The PDK used here is ASAP7 with modified .lib files: the timing, capacitance and power values were changed, while the .lef, .gds and wire RC files are unchanged. All results below are for the modified .lib, and differ from what the original PDK gives.

**src/rtl/phase_freq_detector.sv**
```systemverilog
// Sampled PFD: synchronises ref/fb, times the lead between rising edges; lock detect built only with PFD_LOCK_DETECT_EN.
// Latency: closing edge seen in cycle N -> up_out/down_out and err_mag in cycle N+1; locked settles in that same cycle.
// Backpressure: none, pulses are fire-and-forget one-cycle strobes into the up/down counter.
module phase_freq_detector #(
    parameter int SYNC_STAGES = 2,
    parameter int LOCK_COUNT  = 64,
    parameter int LOCK_TOL    = 1
) (
    input  logic       clkUD,
    input  logic       reset_n,
    input  logic       ref_in,
    input  logic       fb_in,
    input  logic       enable,
    output logic       up_out,
    output logic       down_out,
    output logic [7:0] err_mag,
    output logic       locked
);

    typedef enum logic [1:0] {
        IDLE     = 2'd0,
        REF_LEAD = 2'd1,
        FB_LEAD  = 2'd2
    } state_t;

    state_t                 state;
    state_t                 state_nxt;
    logic [SYNC_STAGES-1:0] ref_sync;
    logic [SYNC_STAGES-1:0] fb_sync;
    logic                   ref_prev;
    logic                   fb_prev;
    logic                   ref_rise;
    logic                   fb_rise;
    logic [7:0]             cnt;
    logic [7:0]             cnt_nxt;
    logic [7:0]             cnt_inc;
    logic [7:0]             err_nxt;
    logic                   up_nxt;
    logic                   down_nxt;

    // Synchronisers ignore enable so re-enabling never exposes a stale edge.
    always_ff @(posedge clkUD or negedge reset_n) begin
        if (!reset_n) begin
            ref_sync <= '0;
            fb_sync  <= '0;
            ref_prev <= 1'b0;
            fb_prev  <= 1'b0;
        end else begin
            ref_sync <= {ref_sync[SYNC_STAGES-2:0], ref_in};
            fb_sync  <= {fb_sync[SYNC_STAGES-2:0], fb_in};
            ref_prev <= ref_sync[SYNC_STAGES-1];
            fb_prev  <= fb_sync[SYNC_STAGES-1];
        end
    end

    assign ref_rise = ref_sync[SYNC_STAGES-1] & ~ref_prev;
    assign fb_rise  = fb_sync[SYNC_STAGES-1] & ~fb_prev;
    assign cnt_inc  = (cnt == 8'hFF) ? cnt : cnt + 8'd1;

    always_comb begin
        state_nxt = state;
        cnt_nxt   = cnt;
        err_nxt   = err_mag;
        up_nxt    = 1'b0;
        down_nxt  = 1'b0;
        case (state)
            IDLE: begin
                if (ref_rise && fb_rise) begin
                    err_nxt = '0;
                end else if (ref_rise) begin
                    state_nxt = REF_LEAD;
                    cnt_nxt   = '0;
                end else if (fb_rise) begin
                    state_nxt = FB_LEAD;
                    cnt_nxt   = '0;
                end
            end
            REF_LEAD: begin
                cnt_nxt = cnt_inc;
                if (ref_rise || fb_rise) begin
                    up_nxt  = 1'b1;
                    err_nxt = cnt_inc;
                    // A fresh reference edge opens the next interval immediately.
                    if (ref_rise) cnt_nxt = '0;
                    else          state_nxt = IDLE;
                end
            end
            FB_LEAD: begin
                cnt_nxt = cnt_inc;
                if (ref_rise || fb_rise) begin
                    down_nxt = 1'b1;
                    err_nxt  = cnt_inc;
                    if (fb_rise) cnt_nxt = '0;
                    else         state_nxt = IDLE;
                end
            end
            default: state_nxt = IDLE;
        endcase
        if (!enable) begin
            state_nxt = IDLE;
            cnt_nxt   = '0;
            err_nxt   = '0;
            up_nxt    = 1'b0;
            down_nxt  = 1'b0;
        end
    end

    always_ff @(posedge clkUD or negedge reset_n) begin
        if (!reset_n) begin
            state    <= IDLE;
            cnt      <= '0;
            err_mag  <= '0;
            up_out   <= 1'b0;
            down_out <= 1'b0;
        end else begin
            state    <= state_nxt;
            cnt      <= cnt_nxt;
            err_mag  <= err_nxt;
            up_out   <= up_nxt;
            down_out <= down_nxt;
        end
    end

`ifdef PFD_LOCK_DETECT_EN
    localparam int LW = $clog2(LOCK_COUNT + 1);

    logic [LW-1:0] lock_cnt;
    logic          cmp_vld;
    logic          freq_err;
    logic          cmp_ok;

    // A second leading edge before the lagging one is a frequency error, never in tolerance.
    assign cmp_vld  = (state == IDLE) ? (ref_rise & fb_rise) : (ref_rise | fb_rise);
    assign freq_err = ((state == REF_LEAD) && ref_rise && !fb_rise) ||
                      ((state == FB_LEAD)  && fb_rise  && !ref_rise);
    assign cmp_ok   = !freq_err && (int'(err_nxt) <= LOCK_TOL);

    always_ff @(posedge clkUD or negedge reset_n) begin
        if (!reset_n) begin
            lock_cnt <= '0;
            locked   <= 1'b0;
        end else if (!enable) begin
            lock_cnt <= '0;
            locked   <= 1'b0;
        end else if (cmp_vld) begin
            if (cmp_ok) begin
                if (lock_cnt != LW'(LOCK_COUNT)) lock_cnt <= lock_cnt + LW'(1);
                if (lock_cnt >= LW'(LOCK_COUNT - 1)) locked <= 1'b1;
            end else begin
                lock_cnt <= '0;
                locked   <= 1'b0;
            end
        end
    end
`else
    assign locked = 1'b0;
`endif

endmodule

```
**config.mk**
```make
export PLATFORM = asap7
export DESIGN_NAME = phase_freq_detector
export DESIGN_NICKNAME = d
export VERILOG_FILES = /design/src/rtl/phase_freq_detector.sv
export SDC_FILE = /design/constraint.sdc
export NUM_CORES = 1
export LEC_CHECK = 0
export BC_NLDM_LIB_FILES = /design/modified/asap7sc7p5t_AO_RVT_FF_nldm_211120.lib /design/modified/asap7sc7p5t_INVBUF_RVT_FF_nldm_220122.lib /design/modified/asap7sc7p5t_OA_RVT_FF_nldm_211120.lib /design/modified/asap7sc7p5t_SIMPLE_RVT_FF_nldm_211120.lib /design/modified/asap7sc7p5t_SEQ_RVT_FF_nldm_220123.lib
export BUFFER_PORTS_ARGS = -buffer_cell BUFx2_ASAP7_75t_R
export CORE_MARGIN = 1
export CORE_UTILIZATION = 54
export CORNER = BC
export DETAILED_ROUTE_END_ITERATION = 8
export PLACE_DENSITY = 0.76
export SLEW_MARGIN = 0
export SYNTH_ARGS = -nofsm -noshare
export SYNTH_HDL_FRONTEND = slang
export SYNTH_SLANG_ARGS = --single-unit
```
**constraint.sdc**
```tcl
# times in ps, capacitances in fF
create_clock -name clkUD -period 210 [get_ports clkUD]
set_input_delay 10.5 -clock clkUD [delete_from_list [all_inputs] [get_ports clkUD]]
set_output_delay 10.5 -clock clkUD [all_outputs]
set_load 0.5 [all_outputs]
```
**asap7_excerpts/config.mk**
```make
# Some lines of asap7/config.mk
# A value set with ?= is a default, which the design's own settings replace.
export DONT_USE_CELLS          = *x1p*_ASAP7* *xp*_ASAP7*
export DONT_USE_CELLS          += SDF* ICG*
export IO_PLACER_H             ?= M4
export IO_PLACER_V             ?= M5
export PLACE_DENSITY ?= 0.60
export MIN_ROUTING_LAYER       ?= M2
export MIN_CLK_ROUTING_LAYER   ?= M4
export MAX_ROUTING_LAYER       ?= M7
```
**asap7_excerpts/tech.lef**
```lef
# Some lines of asap7/lef/asap7_tech_1x_201209.lef
LAYER M1
  TYPE ROUTING ;
  DIRECTION VERTICAL ;
  PITCH 0.036 ;
  WIDTH 0.018 ;
END M1
LAYER M2
  TYPE ROUTING ;
  DIRECTION HORIZONTAL ;
  WIDTH 0.018 ;
  PITCH 0.045 0.036 ;
END M2
LAYER M3
  TYPE ROUTING ;
  DIRECTION VERTICAL ;
  PITCH 0.036 ;
  WIDTH 0.018 ;
END M3
LAYER M4
  TYPE ROUTING ;
  DIRECTION HORIZONTAL ;
  PITCH 0.048 ;
  WIDTH 0.024 ;
END M4
LAYER M5
  TYPE ROUTING ;
  DIRECTION VERTICAL ;
  PITCH 0.048 ;
  WIDTH 0.024 ;
END M5
LAYER M6
  TYPE ROUTING ;
  DIRECTION HORIZONTAL ;
  PITCH 0.064 ;
  WIDTH 0.032 ;
END M6
LAYER M7
  TYPE ROUTING ;
  DIRECTION VERTICAL ;
  PITCH 0.064 ;
  WIDTH 0.032 ;
  TYPE ROUTING ;
  DIRECTION VERTICAL ;
END M7
# Some lines of asap7/lef/asap7sc7p5t_28_R_1x_220121a.lef
SITE asap7sc7p5t
  CLASS CORE ;
  SIZE 0.054 BY 0.270 ;
END asap7sc7p5t
```
**asap7_excerpts/setRC.tcl**
```tcl
# Some lines of asap7/setRC.tcl
# kohm/um and fF/um, for estimates until the routed wires are extracted.
set_layer_rc -layer M2 -resistance 4.62311E-02 -capacitance 1.84542E-01
set_layer_rc -layer M3 -resistance 3.63251E-02 -capacitance 1.53955E-01
set_layer_rc -layer M4 -resistance 2.03083E-02 -capacitance 1.89434E-01
set_layer_rc -layer M5 -resistance 1.93005E-02 -capacitance 1.71593E-01
set_layer_rc -layer M6 -resistance 1.18619E-02 -capacitance 1.76146E-01
set_layer_rc -layer M7 -resistance 1.25311E-02 -capacitance 1.47030E-01
set_wire_rc -signal -resistance 3.23151E-02 -capacitance 1.73323E-01
set_wire_rc -clock -resistance 5.13971E-02 -capacitance 1.44549E-01
```
**asap7_excerpts/modified/cells.lib**
```liberty
/* Modified .lib (not the original ASAP7 values) */
/* An excerpt, not the whole library; the values are the modified ones that the flow read. It holds,
   for a selection of cell families, the type with the most instances after synthesis of the first
   run. It also covers part of the worst setup path after synthesis of the first run. Some of that
   path's arcs have their delay table, with only the index points near the path's slews and loads.
   Of an arc's conditions, only those that set its delay on the path are kept. Further tables are
   examples, with their first few index points only. All files have the units and conditions of the
   first. Other cells, attributes and tables are omitted. */
/* /design/modified/asap7sc7p5t_AO_RVT_FF_nldm_211120.lib (modified) */
library (asap7sc7p5t_AO_RVT_FF_nldm_211120) {
  delay_model : table_lookup;
  capacitive_load_unit (1,ff);
  leakage_power_unit : "1pW";
  time_unit : "1ps";
  voltage_unit : "1V";
  nom_voltage : 0.77;
  lu_table_template (delay_template_7x7_x1) {
    variable_1 : input_net_transition;
    variable_2 : total_output_net_capacitance;
  }
  power_lut_template (power_template_7x7_x1) {
    variable_1 : input_transition_time;
    variable_2 : total_output_net_capacitance;
  }
  cell (AO21x1_ASAP7_75t_R) {
    area : 0.08748;
    leakage_power () {
      value : 123.843;
    }
    pin (Y) {
      direction : output;
      function : "(A1 * A2) + (B)";
      timing () {
        related_pin : "A1";
        timing_sense : positive_unate;
        timing_type : combinational;
        cell_rise (delay_template_7x7_x1) {
          index_1 ("5, 10");
          index_2 ("0.72, 1.44, 2.88");
          values ( \
            "7.3833, 8.74536, 11.185", \
            "7.90902, 9.2733, 11.7097" \
          );
        }
      }
      internal_power () {
        related_pin : "B";
        when : "(!A1 * !A2)";
        rise_power (power_template_7x7_x1) {
          index_1 ("5, 10");
          index_2 ("0.72, 1.44, 2.88");
          values ( \
            "0.145739, 0.152595, 0.158541", \
            "0.138741, 0.144383, 0.150537" \
          );
        }
      }
    }
    pin (A1) {
      direction : input;
      capacitance : 0.837011;
    }
    pin (A2) {
      direction : input;
      capacitance : 0.856134;
    }
    pin (B) {
      direction : input;
      capacitance : 0.856525;
    }
  }
}
/* /design/modified/asap7sc7p5t_INVBUF_RVT_FF_nldm_220122.lib (modified) */
library (asap7sc7p5t_INVBUF_RVT_FF_nldm_211120) {
  lu_table_template (delay_template_7x7_x1) {
    variable_1 : input_net_transition;
    variable_2 : total_output_net_capacitance;
  }
  power_lut_template (power_template_7x7_x1) {
    variable_1 : input_transition_time;
    variable_2 : total_output_net_capacitance;
  }
  cell (BUFx2_ASAP7_75t_R) {
    area : 0.0729;
    leakage_power () {
      value : 154.822;
    }
    pin (Y) {
      direction : output;
      function : "A";
    }
    pin (A) {
      direction : input;
      capacitance : 0.600124;
    }
  }
  cell (BUFx6f_ASAP7_75t_R) {
    area : 0.1458;
    pin (Y) {
      direction : output;
      function : "A";
      timing () {
        related_pin : "A";
        timing_sense : positive_unate;
        timing_type : combinational;
        cell_fall (delay_template_7x7_x1) {
          index_1 ("5, 10, 20");
          index_2 ("2.88, 5.76, 11.52");
          values ( \
            "8.28009, 9.43803, 11.3839", \
            "9.48922, 10.6387, 12.599", \
            "11.6728, 12.8401, 14.7645" \
          );
        }
      }
    }
    pin (A) {
      direction : input;
      capacitance : 1.38649;
    }
  }
  cell (INVx1_ASAP7_75t_R) {
    area : 0.04374;
    leakage_power () {
      value : 46.315;
    }
    pin (Y) {
      direction : output;
      function : "!A";
      timing () {
        related_pin : "A";
        timing_sense : negative_unate;
        timing_type : combinational;
        cell_rise (delay_template_7x7_x1) {
          index_1 ("5, 10");
          index_2 ("0.72, 1.44");
          values ( \
            "3.91253, 5.40021", \
            "5.02593, 6.66703" \
          );
        }
      }
      internal_power () {
        related_pin : "A";
        rise_power (power_template_7x7_x1) {
          index_1 ("5, 10, 20");
          index_2 ("0.72, 1.44, 2.88");
          values ( \
            "0.160797, 0.165606, 0.169552", \
            "0.15482, 0.157715, 0.160644", \
            "0.156908, 0.158039, 0.158983" \
          );
        }
      }
    }
    pin (A) {
      direction : input;
      capacitance : 0.991388;
    }
  }
}
/* /design/modified/asap7sc7p5t_OA_RVT_FF_nldm_211120.lib (modified) */
library (asap7sc7p5t_OA_RVT_FF_nldm_211120) {
  lu_table_template (delay_template_7x7_x1) {
    variable_1 : input_net_transition;
    variable_2 : total_output_net_capacitance;
  }
  cell (OA21x2_ASAP7_75t_R) {
    area : 0.10206;
    leakage_power () {
      value : 189.429;
    }
    pin (Y) {
      direction : output;
      function : "(A1 * B) + (A2 * B)";
      timing () {
        related_pin : "B";
        timing_sense : positive_unate;
        timing_type : combinational;
        when : "(A1 * A2)";
        cell_fall (delay_template_7x7_x1) {
          index_1 ("5, 10, 20");
          index_2 ("1.44, 2.88");
          values ( \
            "12.0937, 14.1151", \
            "13.7111, 15.7075", \
            "16.6769, 18.7095" \
          );
        }
      }
    }
    pin (A1) {
      direction : input;
      capacitance : 0.760579;
    }
    pin (A2) {
      direction : input;
      capacitance : 0.797643;
    }
    pin (B) {
      direction : input;
      capacitance : 0.782675;
    }
  }
  cell (OAI22x1_ASAP7_75t_R) {
    area : 0.1458;
    pin (Y) {
      direction : output;
      function : "(!A1 * !A2) + (!B1 * !B2)";
      timing () {
        related_pin : "B2";
        timing_sense : negative_unate;
        timing_type : combinational;
        when : "(A1 * A2 * !B1)";
        cell_rise (delay_template_7x7_x1) {
          index_1 ("5, 10");
          index_2 ("0.72, 1.44");
          values ( \
            "8.81922, 10.6359", \
            "10.2509, 12.0808" \
          );
        }
      }
    }
    pin (A1) {
      direction : input;
      capacitance : 1.4731;
    }
    pin (A2) {
      direction : input;
      capacitance : 1.64228;
    }
    pin (B1) {
      direction : input;
      capacitance : 1.3584;
    }
    pin (B2) {
      direction : input;
      capacitance : 1.53659;
    }
  }
}
/* /design/modified/asap7sc7p5t_SIMPLE_RVT_FF_nldm_211120.lib (modified) */
library (asap7sc7p5t_SIMPLE_RVT_FF_nldm_250407) {
  lu_table_template (delay_template_7x7) {
    variable_1 : input_net_transition;
    variable_2 : total_output_net_capacitance;
  }
  cell (AND3x1_ASAP7_75t_R) {
    area : 0.08748;
    cell_leakage_power : 139.282;
    leakage_power () {
      value : 139.282;
    }
    pin (Y) {
      direction : output;
      function : "(A * B * C)";
      timing () {
        related_pin : "A";
        timing_sense : positive_unate;
        timing_type : combinational;
        cell_rise (delay_template_7x7) {
          index_1 ("5, 10, 20");
          index_2 ("0.72, 1.44, 2.88");
          values ( \
            "12.1861, 14.1667, 17.5486", \
            "13.1577, 15.1272, 18.5039", \
            "15.0834, 17.0633, 20.4506" \
          );
        }
      }
    }
    pin (A) {
      direction : input;
      capacitance : 0.783986;
    }
    pin (B) {
      direction : input;
      capacitance : 0.734936;
    }
    pin (C) {
      direction : input;
      capacitance : 0.7745;
    }
  }
  cell (NAND2x1_ASAP7_75t_R) {
    area : 0.08748;
    cell_leakage_power : 83.9762;
    leakage_power () {
      value : 83.9762;
    }
    pin (Y) {
      direction : output;
      function : "(!A) + (!B)";
      timing () {
        related_pin : "A";
        timing_sense : negative_unate;
        timing_type : combinational;
        cell_rise (delay_template_7x7) {
          index_1 ("5, 10, 20");
          index_2 ("0.72, 1.44, 2.88");
          values ( \
            "7.44474, 9.36691, 13.1033", \
            "9.01822, 10.9519, 14.7137", \
            "11.8025, 14.1033, 18.0134" \
          );
        }
      }
    }
    pin (A) {
      direction : input;
      capacitance : 1.49978;
    }
    pin (B) {
      direction : input;
      capacitance : 1.50196;
    }
  }
  cell (NOR2x1_ASAP7_75t_R) {
    area : 0.08748;
    cell_leakage_power : 52.2951;
    leakage_power () {
      value : 52.2951;
    }
    pin (Y) {
      direction : output;
      function : "(!A * !B)";
      timing () {
        related_pin : "A";
        timing_sense : negative_unate;
        timing_type : combinational;
        cell_rise (delay_template_7x7) {
          index_1 ("5, 10, 20");
          index_2 ("0.72, 1.44");
          values ( \
            "5.97205, 7.63477", \
            "7.04476, 8.76055", \
            "8.42676, 10.4725" \
          );
        }
      }
    }
    pin (A) {
      direction : input;
      capacitance : 1.62327;
    }
    pin (B) {
      direction : input;
      capacitance : 1.64524;
    }
  }
  cell (OR4x1_ASAP7_75t_R) {
    area : 0.10206;
    pin (Y) {
      direction : output;
      function : "(A) + (B) + (C) + (D)";
      timing () {
        related_pin : "B";
        timing_sense : positive_unate;
        timing_type : combinational;
        cell_fall (delay_template_7x7) {
          index_1 ("5, 10, 20");
          index_2 ("0.72, 1.44, 2.88");
          values ( \
            "23.5001, 26.3544, 31.0092", \
            "24.4389, 27.2857, 31.9397", \
            "26.5579, 29.3976, 34.0537" \
          );
        }
      }
    }
    pin (A) {
      direction : input;
      capacitance : 0.919702;
    }
    pin (B) {
      direction : input;
      capacitance : 0.859103;
    }
    pin (C) {
      direction : input;
      capacitance : 0.857268;
    }
    pin (D) {
      direction : input;
      capacitance : 0.88262;
    }
  }
  cell (OR4x2_ASAP7_75t_R) {
    area : 0.11664;
    cell_leakage_power : 181.973;
    leakage_power () {
      value : 181.973;
    }
    pin (Y) {
      direction : output;
      function : "(A) + (B) + (C) + (D)";
      timing () {
        related_pin : "D";
        timing_sense : positive_unate;
        timing_type : combinational;
        cell_fall (delay_template_7x7) {
          index_1 ("5, 10");
          index_2 ("5.76, 11.52");
          values ( \
            "39.7263, 48.2279", \
            "40.5201, 49.0209" \
          );
        }
      }
    }
    pin (A) {
      direction : input;
      capacitance : 0.919734;
    }
    pin (B) {
      direction : input;
      capacitance : 0.859558;
    }
    pin (C) {
      direction : input;
      capacitance : 0.856356;
    }
    pin (D) {
      direction : input;
      capacitance : 0.881601;
    }
  }
  cell (TIEHIx1_ASAP7_75t_R) {
    area : 0.04374;
    cell_leakage_power : 1.55672;
    leakage_power () {
      value : 1.55672;
    }
    pin (H) {
      direction : output;
      function : "1";
    }
  }
  cell (XNOR2x2_ASAP7_75t_R) {
    area : 0.16038;
    cell_leakage_power : 208.393;
    leakage_power () {
      value : 208.393;
    }
    pin (Y) {
      direction : output;
      function : "(A * B) + (!A * !B)";
      timing () {
        related_pin : "A";
        timing_sense : non_unate;
        timing_type : combinational;
        cell_rise (delay_template_7x7) {
          index_1 ("5, 10, 20");
          index_2 ("1.44, 2.88");
          values ( \
            "14.3074, 15.8719", \
            "15.1046, 16.6728", \
            "16.4999, 18.0661" \
          );
        }
      }
    }
    pin (A) {
      direction : input;
      capacitance : 1.22293;
    }
    pin (B) {
      direction : input;
      capacitance : 1.1462;
    }
  }
}
/* /design/modified/asap7sc7p5t_SEQ_RVT_FF_nldm_220123.lib (modified) */
library (asap7sc7p5t_SEQ_RVT_FF_nldm_220123) {
  lu_table_template (delay_template_7x7) {
    variable_1 : input_net_transition;
    variable_2 : total_output_net_capacitance;
  }
  power_lut_template (passive_power_template_7x1) {
    variable_1 : input_transition_time;
  }
  cell (DFFASRHQNx1_ASAP7_75t_R) {
    area : 0.37908;
    leakage_power () {
      value : 259.313;
    }
    pin (QN) {
      direction : output;
      function : "IQN";
      timing () {
        related_pin : "CLK";
        timing_sense : non_unate;
        timing_type : rising_edge;
        cell_fall (delay_template_7x7) {
          index_1 ("5, 10, 20");
          index_2 ("0.72, 1.44, 2.88");
          values ( \
            "21.5482, 23.86, 27.5864", \
            "22.4522, 24.767, 28.4938", \
            "24.1055, 26.4166, 30.1485" \
          );
        }
      }
    }
    pin (CLK) {
      direction : input;
      capacitance : 0.699381;
      internal_power () {
        when : "(!D * !RESETN * !SETN * !QN)";
        rise_power (passive_power_template_7x1) {
          index_1 ("5, 10");
          values ( \
            "0.404745, 0.398889" \
          );
        }
      }
    }
    pin (D) {
      direction : input;
      capacitance : 0.866566;
    }
    pin (RESETN) {
      direction : input;
      capacitance : 1.11604;
    }
    pin (SETN) {
      direction : input;
      capacitance : 1.6186;
    }
    ff (IQN,IQNN) {
      clear : "!SETN";
      clocked_on : "CLK";
      next_state : "!D";
      preset : "!RESETN";
    }
  }
}
```
# results with the modified .lib
# Use of the excerpt's cells after synthesis of the first run
[synth_cells_by_type]
columns = ["lib_cell", "n", "area_um2"]
rows = [
  ["INVx1", 28, 1.225],
  ["DFFASRHQNx1", 26, 9.856],
  ["AO21x1", 13, 1.137],
  ["OA21x2", 8, 0.816],
  ["BUFx2", 6, 0.437],
  ["OAI22x1", 5, 0.729],
  ["NOR2x1", 5, 0.437],
  ["AND3x1", 4, 0.350],
  ["NAND2x1", 3, 0.262],
  ["BUFx6f", 2, 0.292],
  ["OR4x2", 2, 0.233],
  ["OR4x1", 2, 0.204],
  ["XNOR2x2", 1, 0.160],
  ["TIEHIx1", 1, 0.044],
  ["types not in the excerpt (18)", 35, 4.330],
  ["all cells", 141, 20.514],
]

# Cell delays on the worst setup path before layout of the first run
# OpenSTA, ideal clock, no wires.
[synth_path_start]
path_kind = "register to register"
launch_clock_arrival_ps = 0.0
[synth_path_arcs]
columns = ["lib_cell", "pins", "edges", "in_slew_ps", "load_fF", "arc_delay_ps", "t_out_ps"]
rows = [
  ["DFFASRHQNx1", "CLK->QN", "rise->fall", 0.0, 1.38, 22.8, 22.8],
  ["BUFx6f", "A->Y", "fall->fall", 11.0, 6.60, 11.1, 33.9],
  ["OR4x1", "B->Y", "fall->fall", 6.4, 1.38, 26.4, 60.3],
  ["BUFx6f", "A->Y", "fall->fall", 13.3, 8.83, 12.4, 72.7],
  ["OR4x2", "D->Y", "fall->fall", 7.8, 7.48, 42.7, 115.4],
  ["OR2x6", "B->Y", "fall->fall", 27.2, 4.93, 24.5, 139.9],
  ["OA21x2", "B->Y", "fall->fall", 10.1, 1.52, 13.8, 153.8],
  ["OAI22x1", "B2->Y", "fall->rise", 8.2, 0.87, 10.1, 163.9],
]
[synth_capture]
arrival_time_ps = 163.9
required_time_ps = 200.4
slack_ps = 36.5

# results with the modified .lib
==> run summary, run 1 <==
Adder-Cell Fraction of Synth Area: 0
fin cells: 226
Antenna diodes: 0
Mapped Cells: 141
worst-case clock skew: 2.971 ps
Worst Path Arrival: 197 ps
worst r2r src: cnt[0]
status: finished, final reports clean
Setup crit start kind: flip-flop
1st-iter DRT viols: 6
setup violators final: 0
Slew headroom: 0.7469
worst slew pin tran: 80.99 ps
fillers: 188
max-slew violations: 0
Initial Util: 0.5660
Cell Area, Synth: 20.51 sq um
Seq/Total Area, Yosys: 0.4805
Total Routed Length: 300 um
setup bufs post-CTS: 0
crit share post-route: 0.8446
TritonCTS clock tree: done
worst r2r path cells: 5
Post-DRT Antenna Nets: 0
Netlist cell types: 32
largest family of logic cells by synthesized area: compound AO/OA/AOI/OAI gates
dpl hpwl: 218.8 um
Hold WS: 4.590 ps
Compound-Gate Fraction of Synth Area: 0.2658
placed cell count: 214
power density cells: 13250 nW/um^2
critical-path cell list: OR4x1, OR4x2, OR2x6, OA21x2, OAI22x1
RePlAce Congestion: 0.4890
vias in the first global route: 1222
placed inst area: 22.95 sq um
first-pass GRT wire length: 510 um
Root Driver: BUFx2
ranking of synthesized cells by area: DFFASRHQNx1 (48%), INVx1 (6.0%), AO21x1 (5.5%)
total CTS buffers: 3
Max FO, Critical Path: 8
crit path from: cnt[0]
Mapped Avg Cell Area: 0.1455 sq um
Vias: 1296
most common cell after layout, fill and taps aside: INVx1
gr usage total: 0.05767
nature of the critical path endpoint: flip-flop
H-Tree Depth: 1
worst hold path type: input port to asynchronous set/reset pin
Layout Nets: 188
RSZ-0062 raised after global routing: false
static leakage: 17.05 nW
clock transition at the registers of the reported paths: 28 ps
Gates resized, CTS repair: 0
Seq cells post-synth: 26
leading area contributor after synthesis: DFFASRHQNx1
# DRC: 0
I/O Pins: 16
die width: 8.163 um
core footprint: 36.25 sq um
CP peak stage delay: 44 ps
Yosys top cell area share: 0.4805
Wirelength per Cell: 1.327 um
vias per inst: 5.735
clock sink total: 26
clock tree buffer depth: 2
Fin Setup TNS: 0 ps
Simple-Gate Fraction of Synth Area: 0.1230
commonest cells after routing, fill and taps aside: INVx1 (28), DFFASRHQNx1 (26), TIEHIx1 (26)
Fin. Hold Viols: 0
area grow syn2layout: 16.92%
maximum vdd drop: 0.004607 V
Site Rows: 22
Final Critical Period: 177.4 ps
flop2flop setup slack: 33 ps
grt ovf: 0
die area: 66.63 sq um
input/output buffers: 14
layout cell share with drive strength beyond 1: 0.2802
Final Cell Area: 23.98 sq um
Pre-antenna DRT Iters: 2
synth warn: 1
Critical R2R Capture: err_mag[2]
max-capacitance violation count: 0
Worst Path Required: 229 ps
Clock Latency Late Sink: 28 ps
XOR/XNOR Fraction of Synth Area: 0.01564
highest clock rate: 5.638 GHz
worst-path cell with the longest stage delay: OR4x2
Setup Crit Path Kind: flip-flop to flip-flop
die extent in y: 8.163 um
largest net degree at the start of global routing: 27
power by group:
part | switching (mW) | internal [mW]
registers | 0.00789 | 0.143
logic | 0.0323 | 0.0172
clock network | 0.0694 | 0.0479
final cells by class:
cell class	instances	area, sq um	share of cell area
Sequential cell	26	9.856	0.4109
Multi-Input combinational cell	74	8.296	0.3459
Timing Repair Buffer	23	1.691	0.07052
Tap cell	44	1.283	0.05350
Inverter	28	1.225	0.05106
Tie cell	27	1.181	0.04924
Clock buffer	4	0.4520	0.01884
cell usage after synthesis:
| cell | count |
|---|---|
| NAND3x1 | 1 |
| XNOR2x2 | 1 |
| TIEHIx1 | 1 |
| BUFx4f | 1 |
| AO211x2 | 2 |
| AOI21x1 | 1 |
| NAND2x1 | 3 |
| OR3x4 | 1 |
| AND2x2 | 3 |
| OAI21x1 | 7 |
| AO32x1 | 2 |
| AO221x1 | 1 |
| AO21x1 | 13 |
| AND4x1 | 2 |
| BUFx2 | 6 |
| OR4x1 | 2 |
| AND3x1 | 4 |
| NOR2x1 | 5 |
| XOR2x2 | 1 |
| OA21x2 | 8 |
| BUFx5 | 1 |
| AO22x1 | 4 |
| INVx1 | 28 |
| OAI22x1 | 5 |
| DFFASRHQNx1 | 26 |
| OR4x2 | 2 |
| TIELOx1 | 1 |
| OA211x2 | 4 |
| BUFx3 | 1 |
| OR2x6 | 1 |
| OR3x2 | 1 |
| BUFx6f | 2 |
per-layer routing:
metal,part of all wire,wire length (um),track usage
M4,0.077,23,0.01858
M3,0.49,146,0.1146
M6,0,0,0
M5,0.020,6,0.01819
M2,0.41,124,0.1315
M7,0,0,0
worst max-delay path: cells and delay by family, from the launching register on:
family          cells  cell delay [ps]
simple gates        3              102
flops               1               40
compound gates      2               25
what timing repair did:
item                                    in CTS  in global routing
hold endpoints to repair                     9                  0
hold buffers                                 8                  0
endpoints found under the setup margin       0                  0
registers in the layout, summed over array words and instances, names as in the netlist:
signal,flops
state,2
fb_prev,1
up_out,1
ref_sync,2
down_out,1
ref_prev,1
err_mag,8
cnt,8
fb_sync,2
stage by stage:
step                utilization  setup WS (ps)  power, mW
finish                   0.6617          32.64     0.3177
global route             0.6617          28.47     0.3265
CTS                      0.6617          33.93     0.3195
detailed placement       0.6331          37.32     0.2017
global placement         0.6331          39.00     0.2010
floorplan                     -          36.54     0.1958
worst max-delay path by stage:
stage / to / slack [ps] / depth (start not counted)
after floorplan: err_mag[1] / 37 / 7
after global placement: err_mag[1] / 39 / 5
after detailed placement: err_mag[1] / 37 / 5
after CTS: err_mag[2] / 34 / 5
after global routing: err_mag[2] / 28 / 5
final: err_mag[2] / 33 / 5
kinds of logic after synthesis:
logic type,Yosys count
compound gates,47
xor+xnor,2
buf+inv,39
flops,26
other cells,2
simple gates,25
No activity file was read; power rests on OpenSTA's default activity.
==> inputs of run 2 (changes only) <==
==> constraint.sdc (replaced) <==
# times in ps, capacitances in fF
create_clock -name clkUD -period 170 [get_ports clkUD]
set_input_delay 8.5 -clock clkUD [delete_from_list [all_inputs] [get_ports clkUD]]
set_output_delay 8.5 -clock clkUD [all_outputs]
set_load 0.5 [all_outputs]
# results with the modified .lib
==> run 2 against run 1 <==
Effect of this change: sequential power increased by 21%; die area unchanged; global-route usage increased by 0.22 points; combinational power increased by 39%; sequential share of layout area decreased by 0.76 points; register-to-register slack got worse by 21 ps; largest power group unchanged.
==> run summary, run 2 (synthesized netlist as in run 1, its figures left out) <==
status: finished, final reports clean
total CTS buffers: 3 (unchanged)
RePlAce Congestion: 0.5001 (+2.3%)
Initial Util: 0.5660 (unchanged)
Clock Latency Late Sink: 29 ps (about the same)
clock transition at the registers of the reported paths: 30 ps (+2 ps)
setup violators final: 0 (unchanged)
Final Critical Period: 158.0 ps (-19.32 ps)
worst slew pin tran: 78.29 ps (-2.704 ps)
die extent in y: 8.163 um (unchanged)
Fin. Hold Viols: 0 (unchanged)
# DRC: 0 (unchanged)
DR WL M4: 27 um (+17%)
TritonCTS clock tree: done
Gates resized, CTS repair: 0 (unchanged)
Hold Path Depth: 3
CP peak stage delay: 36 ps (-9 ps)
first-pass GRT wire length: 532 um (+4.3%)
core footprint: 36.25 sq um (unchanged)
clock sink total: 26 (unchanged)
Pre-antenna DRT Iters: 2 (unchanged)
worst r2r src: cnt[2]
Post-DRT Antenna Nets: 0 (unchanged)
Setup Crit Path Kind: flip-flop to flip-flop
routed wl M3: 149 um (+2.1%)
max-slew violations: 0 (unchanged)
gr usage total: 0.05984 (+0.002171)
area grow syn2layout: 19.12%
Root Driver: BUFx2
maximum vdd drop: 0.005861 V (+27%)
Max Used Layer: M5
cts hold-fix bufs: 8 (unchanged)
max-capacitance violation count: 0 (unchanged)
Final Cell Area: 24.44 sq um (+1.9%)
layout cell share with drive strength beyond 1: 0.3069 (+0.02666)
pre-CTS setup slack: 16.16 ps (-21.16 ps)
worst-path cell with the longest stage delay: OR4x2
vias per inst: 5.854 (+2.1%)
clock tree buffer depth: 2 (unchanged)
die width: 8.163 um (unchanged)
Worst Path Arrival: 178 ps (-19 ps)
Final Power: 0.3695 mW (+16%)
input/output buffers: 14 (unchanged)
Total Routed Length: 314 um (+4.7%)
HP Start: enable
placed inst area: 23.56 sq um (+2.7%)
Largest regs: cnt x8, err_mag x8
Vias: 1364 (+5.2%)
Site Rows: 22 (unchanged)
vias in the first global route: 1278 (+4.6%)
Fin Setup TNS: 0 ps (unchanged)
Max FO, Critical Path: 5 (-3)
die area: 66.63 sq um (unchanged)
Slew headroom: 0.7553 (+0.008451)
crit path from: cnt[2]
RSZ-0062 raised after global routing: false
H-Tree Depth: 1 (unchanged)
worst hold path type: input port to flip-flop
Hold WS: 1.261 ps (-3.329 ps)
Final WS setup: 11.97 ps (-20.68 ps)
I/O Pins: 16 (unchanged)
Setup crit start kind: flip-flop
nature of the critical path endpoint: flip-flop
largest net degree at the start of global routing: 27 (unchanged)
worst-case clock skew: 3.547 ps (+0.5763 ps)
1st-iter DRT viols: 59 (+53)
highest clock rate: 6.328 GHz (+12%)
critical-path cell list: OR4x1, OR4x2, OR2x6, OA21x2, OAI22x1
commonest cells after routing, fill and taps aside: INVx1 (28), DFFASRHQNx1 (26), TIEHIx1 (26)
static leakage: 18.36 nW (+7.7%)
Antenna diodes: 0 (unchanged)
worst r2r path cells: 5 (unchanged)
Worst Path Required: 190 ps (-39 ps)
Wirelength per Cell: 1.348 um (+1.5%)
grt ovf: 0 (unchanged)
dpl hpwl: 234 um (+6.9%)
crit share post-route: 0.9296 (+0.08505)
most common cell after layout, fill and taps aside: INVx1
Layout Nets: 195 (+3.7%)
setup bufs post-CTS: 0 (unchanged)
power density cells: 15120 nW/um^2 (+14%)
wire length on M2: 128 um (+3.2%)
[run 2: cell count changes in the layout (fill, tap and decap cells not counted), sizes merged]
cell  before  now
INV       28   29
BUF       27   33
[run 2: cell type report]
| class | instances | area, sq um |
|---|---|---|
| multi-input combinational | 74 | 8.296 |
| timing repair buffer | 30 | 2.304 |
| tap | 44 | 1.283 |
| clock inverter | 1 | 0.07290 |
| sequential | 26 | 9.856 |
| tie | 27 | 1.181 |
| clock buffer | 3 | 0.2187 |
| inverter | 28 | 1.225 |
| fill | 194 | 11.81 |
[run 2: critical path, delay by kind of cell (launching register included)]
kind               cells  cell delay, ps
DFF                    1              33
and+or+nand+nor        3              91
AOI/OAI and AO/OA      2              24
[run 2: per-stage QoR]
| step | util | std cells |
|---|---|---|
| finish | 0.6742 | 233 |
| global route | 0.6742 | 233 |
| CTS | 0.6742 | 233 |
| detailed placement | 0.6500 | 221 |
| global placement | 0.6500 | 221 |
| floorplan | - | 166 |
[run 2: power breakdown]
part           internal (mW)  leakage [nW]  switching, mW
logic                 0.0242          14.4         0.0448
registers              0.177          3.69        0.00602
clock network         0.0262         0.302         0.0917
total                  0.227          18.4          0.142
[run 2: path summary, 6_finish.rpt]
check / slack, ps / end
worst max-delay path: 12 / err_mag[1]
worst min-delay path: 1 / state[0]
worst max register to register: 12 / err_mag[1]
worst min register to register: 20 / fb_sync[1]
max in group asynchronous: 151 / cnt[2]
min in group asynchronous: 2 / down_out
[run 2: metal layers]
metal  up-vias  global-route usage
M1         537                   -
M2         742              0.1433
M3          79              0.1165
M4           6             0.01486
M5           0             0.01884
M6           0                   0
M7           -                   0
==> inputs of run 3 (changes only) <==
--- a/config.mk
+++ b/config.mk
@@ -11,7 +11,7 @@
 export CORE_UTILIZATION = 54
 export CORNER = BC
 export DETAILED_ROUTE_END_ITERATION = 8
-export PLACE_DENSITY = 0.76
+export PLACE_DENSITY = 0.87
 export SLEW_MARGIN = 0
 export SYNTH_ARGS = -nofsm -noshare
 export SYNTH_HDL_FRONTEND = slang
# results with the modified .lib
==> run 3 against run 2 <==
Effect of this change: clock power increased by 25%; critical endpoint unchanged; largest cell class unchanged; sequential power is essentially flat; power rose by 8.2%; clock skew down 0.61 ps; first-iteration DRC count decreased by 41%; worst setup slack got worse by 1.3 ps; critical path type unchanged; clock-buffer cell count increased by 1; final area rose by 0.66%.
==> run summary, run 3 (synthesized netlist as in run 1, its figures left out) <==
TritonCTS clock tree: done
max-capacitance violation count: 0 (unchanged)
Final Cell Area: 24.60 sq um (+0.66%)
Fin. Hold Viols: 0 (unchanged)
RSZ-0062 raised after global routing: false
Clock Power Share: 0.370 (+0.051)
Final Power: 0.3997 mW (+8.2%)
most common cell after layout, fill and taps aside: INVx1
RePlAce Congestion: 0.4806 (-3.9%)
1st-iter DRT viols: 35 (-41%)
Site Rows: 22 (unchanged)
# DRC: 0 (unchanged)
gr usage total: 0.05877 (-0.001066)
first-pass GRT wire length: 520 um (-2.3%)
Largest regs: cnt x8, err_mag x8
placed cell count: 221 (unchanged)
maximum vdd drop: 0.006990 V (+19%)
setup bufs post-CTS: 0 (unchanged)
cts hold-fix bufs: 8 (unchanged)
clock sink total: 26 (unchanged)
Reg power frac: 0.458 (-0.036)
total CTS buffers: 3 (unchanged)
pre-CTS setup slack: 15.54 ps (-0.6253 ps)
worst-case clock skew: 2.941 ps (-0.6065 ps)
Pint: 0.2606 mW (+15%)
Gates resized, CTS repair: 0 (unchanged)
nature of the critical path endpoint: flip-flop
Final Critical Period: 159.3 ps (+1.293 ps)
worst slew pin tran: 80.14 ps (+1.853 ps)
fillers: 186 (-4.1%)
share of total power in combinational logic: 0.173 (-0.014)
grt ovf: 0 (unchanged)
clock transition at the registers of the reported paths: 29 ps (about the same)
Setup Crit Path Kind: flip-flop to flip-flop
Worst Path Required: 190 ps (about the same)
Layout Nets: 195 (unchanged)
fin cells: 233 (unchanged)
crit share post-route: 0.9372 (+0.007605)
die area: 66.63 sq um (unchanged)
largest net degree at the start of global routing: 27 (unchanged)
vias in the first global route: 1256 (-1.7%)
Root Driver: BUFx2
H-Tree Depth: 1 (unchanged)
status: finished, final reports clean
vias per inst: 5.893 (+0.66%)
die extent in y: 8.163 um (unchanged)
dpl hpwl: 230.2 um (-1.6%)
input/output buffers: 14 (unchanged)
clock tree buffer depth: 2 (unchanged)
core footprint: 36.25 sq um (unchanged)
Antenna diodes: 0 (unchanged)
worst hold path type: input port to asynchronous set/reset pin
Fin Setup TNS: 0 ps (unchanged)
switching pwr: 0.1392 mW (-2.3%)
layout cell share with drive strength beyond 1: 0.3069 (unchanged)
Post-DRT Antenna Nets: 0 (unchanged)
power density cells: 16250 nW/um^2 (+7.5%)
area grow syn2layout: 19.90%
Slew headroom: 0.7496 (-0.005791)
I/O Pins: 16 (unchanged)
setup violators final: 0 (unchanged)
Setup crit start kind: flip-flop
Vias: 1373 (+0.66%)
Total Routed Length: 306 um (-2.5%)
Clock Latency Late Sink: 29 ps (about the same)
die width: 8.163 um (unchanged)
Initial Util: 0.5660 (unchanged)
Sw Ratio: 0.3482 (-0.03748)
max-slew violations: 0 (unchanged)
Wirelength per Cell: 1.313 um (-2.5%)
highest clock rate: 6.276 GHz (-0.81%)
Pre-antenna DRT Iters: 3 (+1)
Final WS setup: 10.67 ps (-1.293 ps)
commonest cells after routing, fill and taps aside: INVx1 (28), DFFASRHQNx1 (26), TIEHIx1 (26)
placed inst area: 23.56 sq um (unchanged)
Worst Path Arrival: 180 ps (+2 ps)
Max FO, Critical Path: 5 (unchanged)
static leakage: 18.58 nW (+1.2%)
run 3: cell types whose count changed in the layout (fill, tap and decap cells not counted), sizes merged:
cell / change
BUF: +1
INV: -1
run 3: cell type report:
class | instances | area, sq um | share of cell area
tap | 44 | 1.283 | 0.05216
clock buffer | 4 | 0.4520 | 0.01838
tie | 27 | 1.181 | 0.04801
inverter | 28 | 1.225 | 0.04979
sequential | 26 | 9.856 | 0.4007
multi-input combinational | 74 | 8.296 | 0.3373
timing repair buffer | 30 | 2.304 | 0.09366
run 3: worst max-delay path: stages (launching register included):
cell and delay, ps:
DFFASRHQNx1 34, OR4x1 32, OR4x2 36, OR2x6 23, OA21x2 14, OAI22x1 10
run 3: power groups by stage:
stage	logic, mW	registers [mW]	clock network (mW)
after floorplan	0.0553	0.187	0
after global placement	0.0640	0.188	0
after detailed placement	0.0650	0.189	0
after CTS	0.0688	0.183	0.149
after global routing	0.0721	0.183	0.154
final	0.0690	0.183	0.148
run 3: per-stage QoR:
step / util / hold WS (ps)
2_1_floorplan: - / -1.473
3_3_place_gp: 0.6500 / 10.56
3_5_place_dp: 0.6500 / 10.64
4_1_cts: 0.6786 / 1.874
5_1_grt: 0.6786 / 1.914
6_report: 0.6786 / 1.000
run 3: per-layer routing:
layer,GRT usage,share of wire,vias up,routed length (um)
M2,0.1219,0.35,762,106
M3,0.1223,0.53,61,161
M6,0,0,0,0
M5,0.02404,0.033,0,10
M4,0.01981,0.092,13,28
M1,-,-,537,-
M7,0,0,-,0
run 3: path summary, 6_finish.rpt:
path | from | to | slack [ps] | depth (start not counted)
max | cnt[3] | err_mag[1] | 11 | 5
min | reset_n | state[0] | 1 | 2
max reg2reg | cnt[3] | err_mag[1] | 11 | 5
min reg2reg | ref_sync[0] | ref_sync[1] | 20 | 1
max in group asynchronous | reset_n | ref_sync[0] | 151 | 2
min in group clkUD | enable | state[0] | 2 | 3
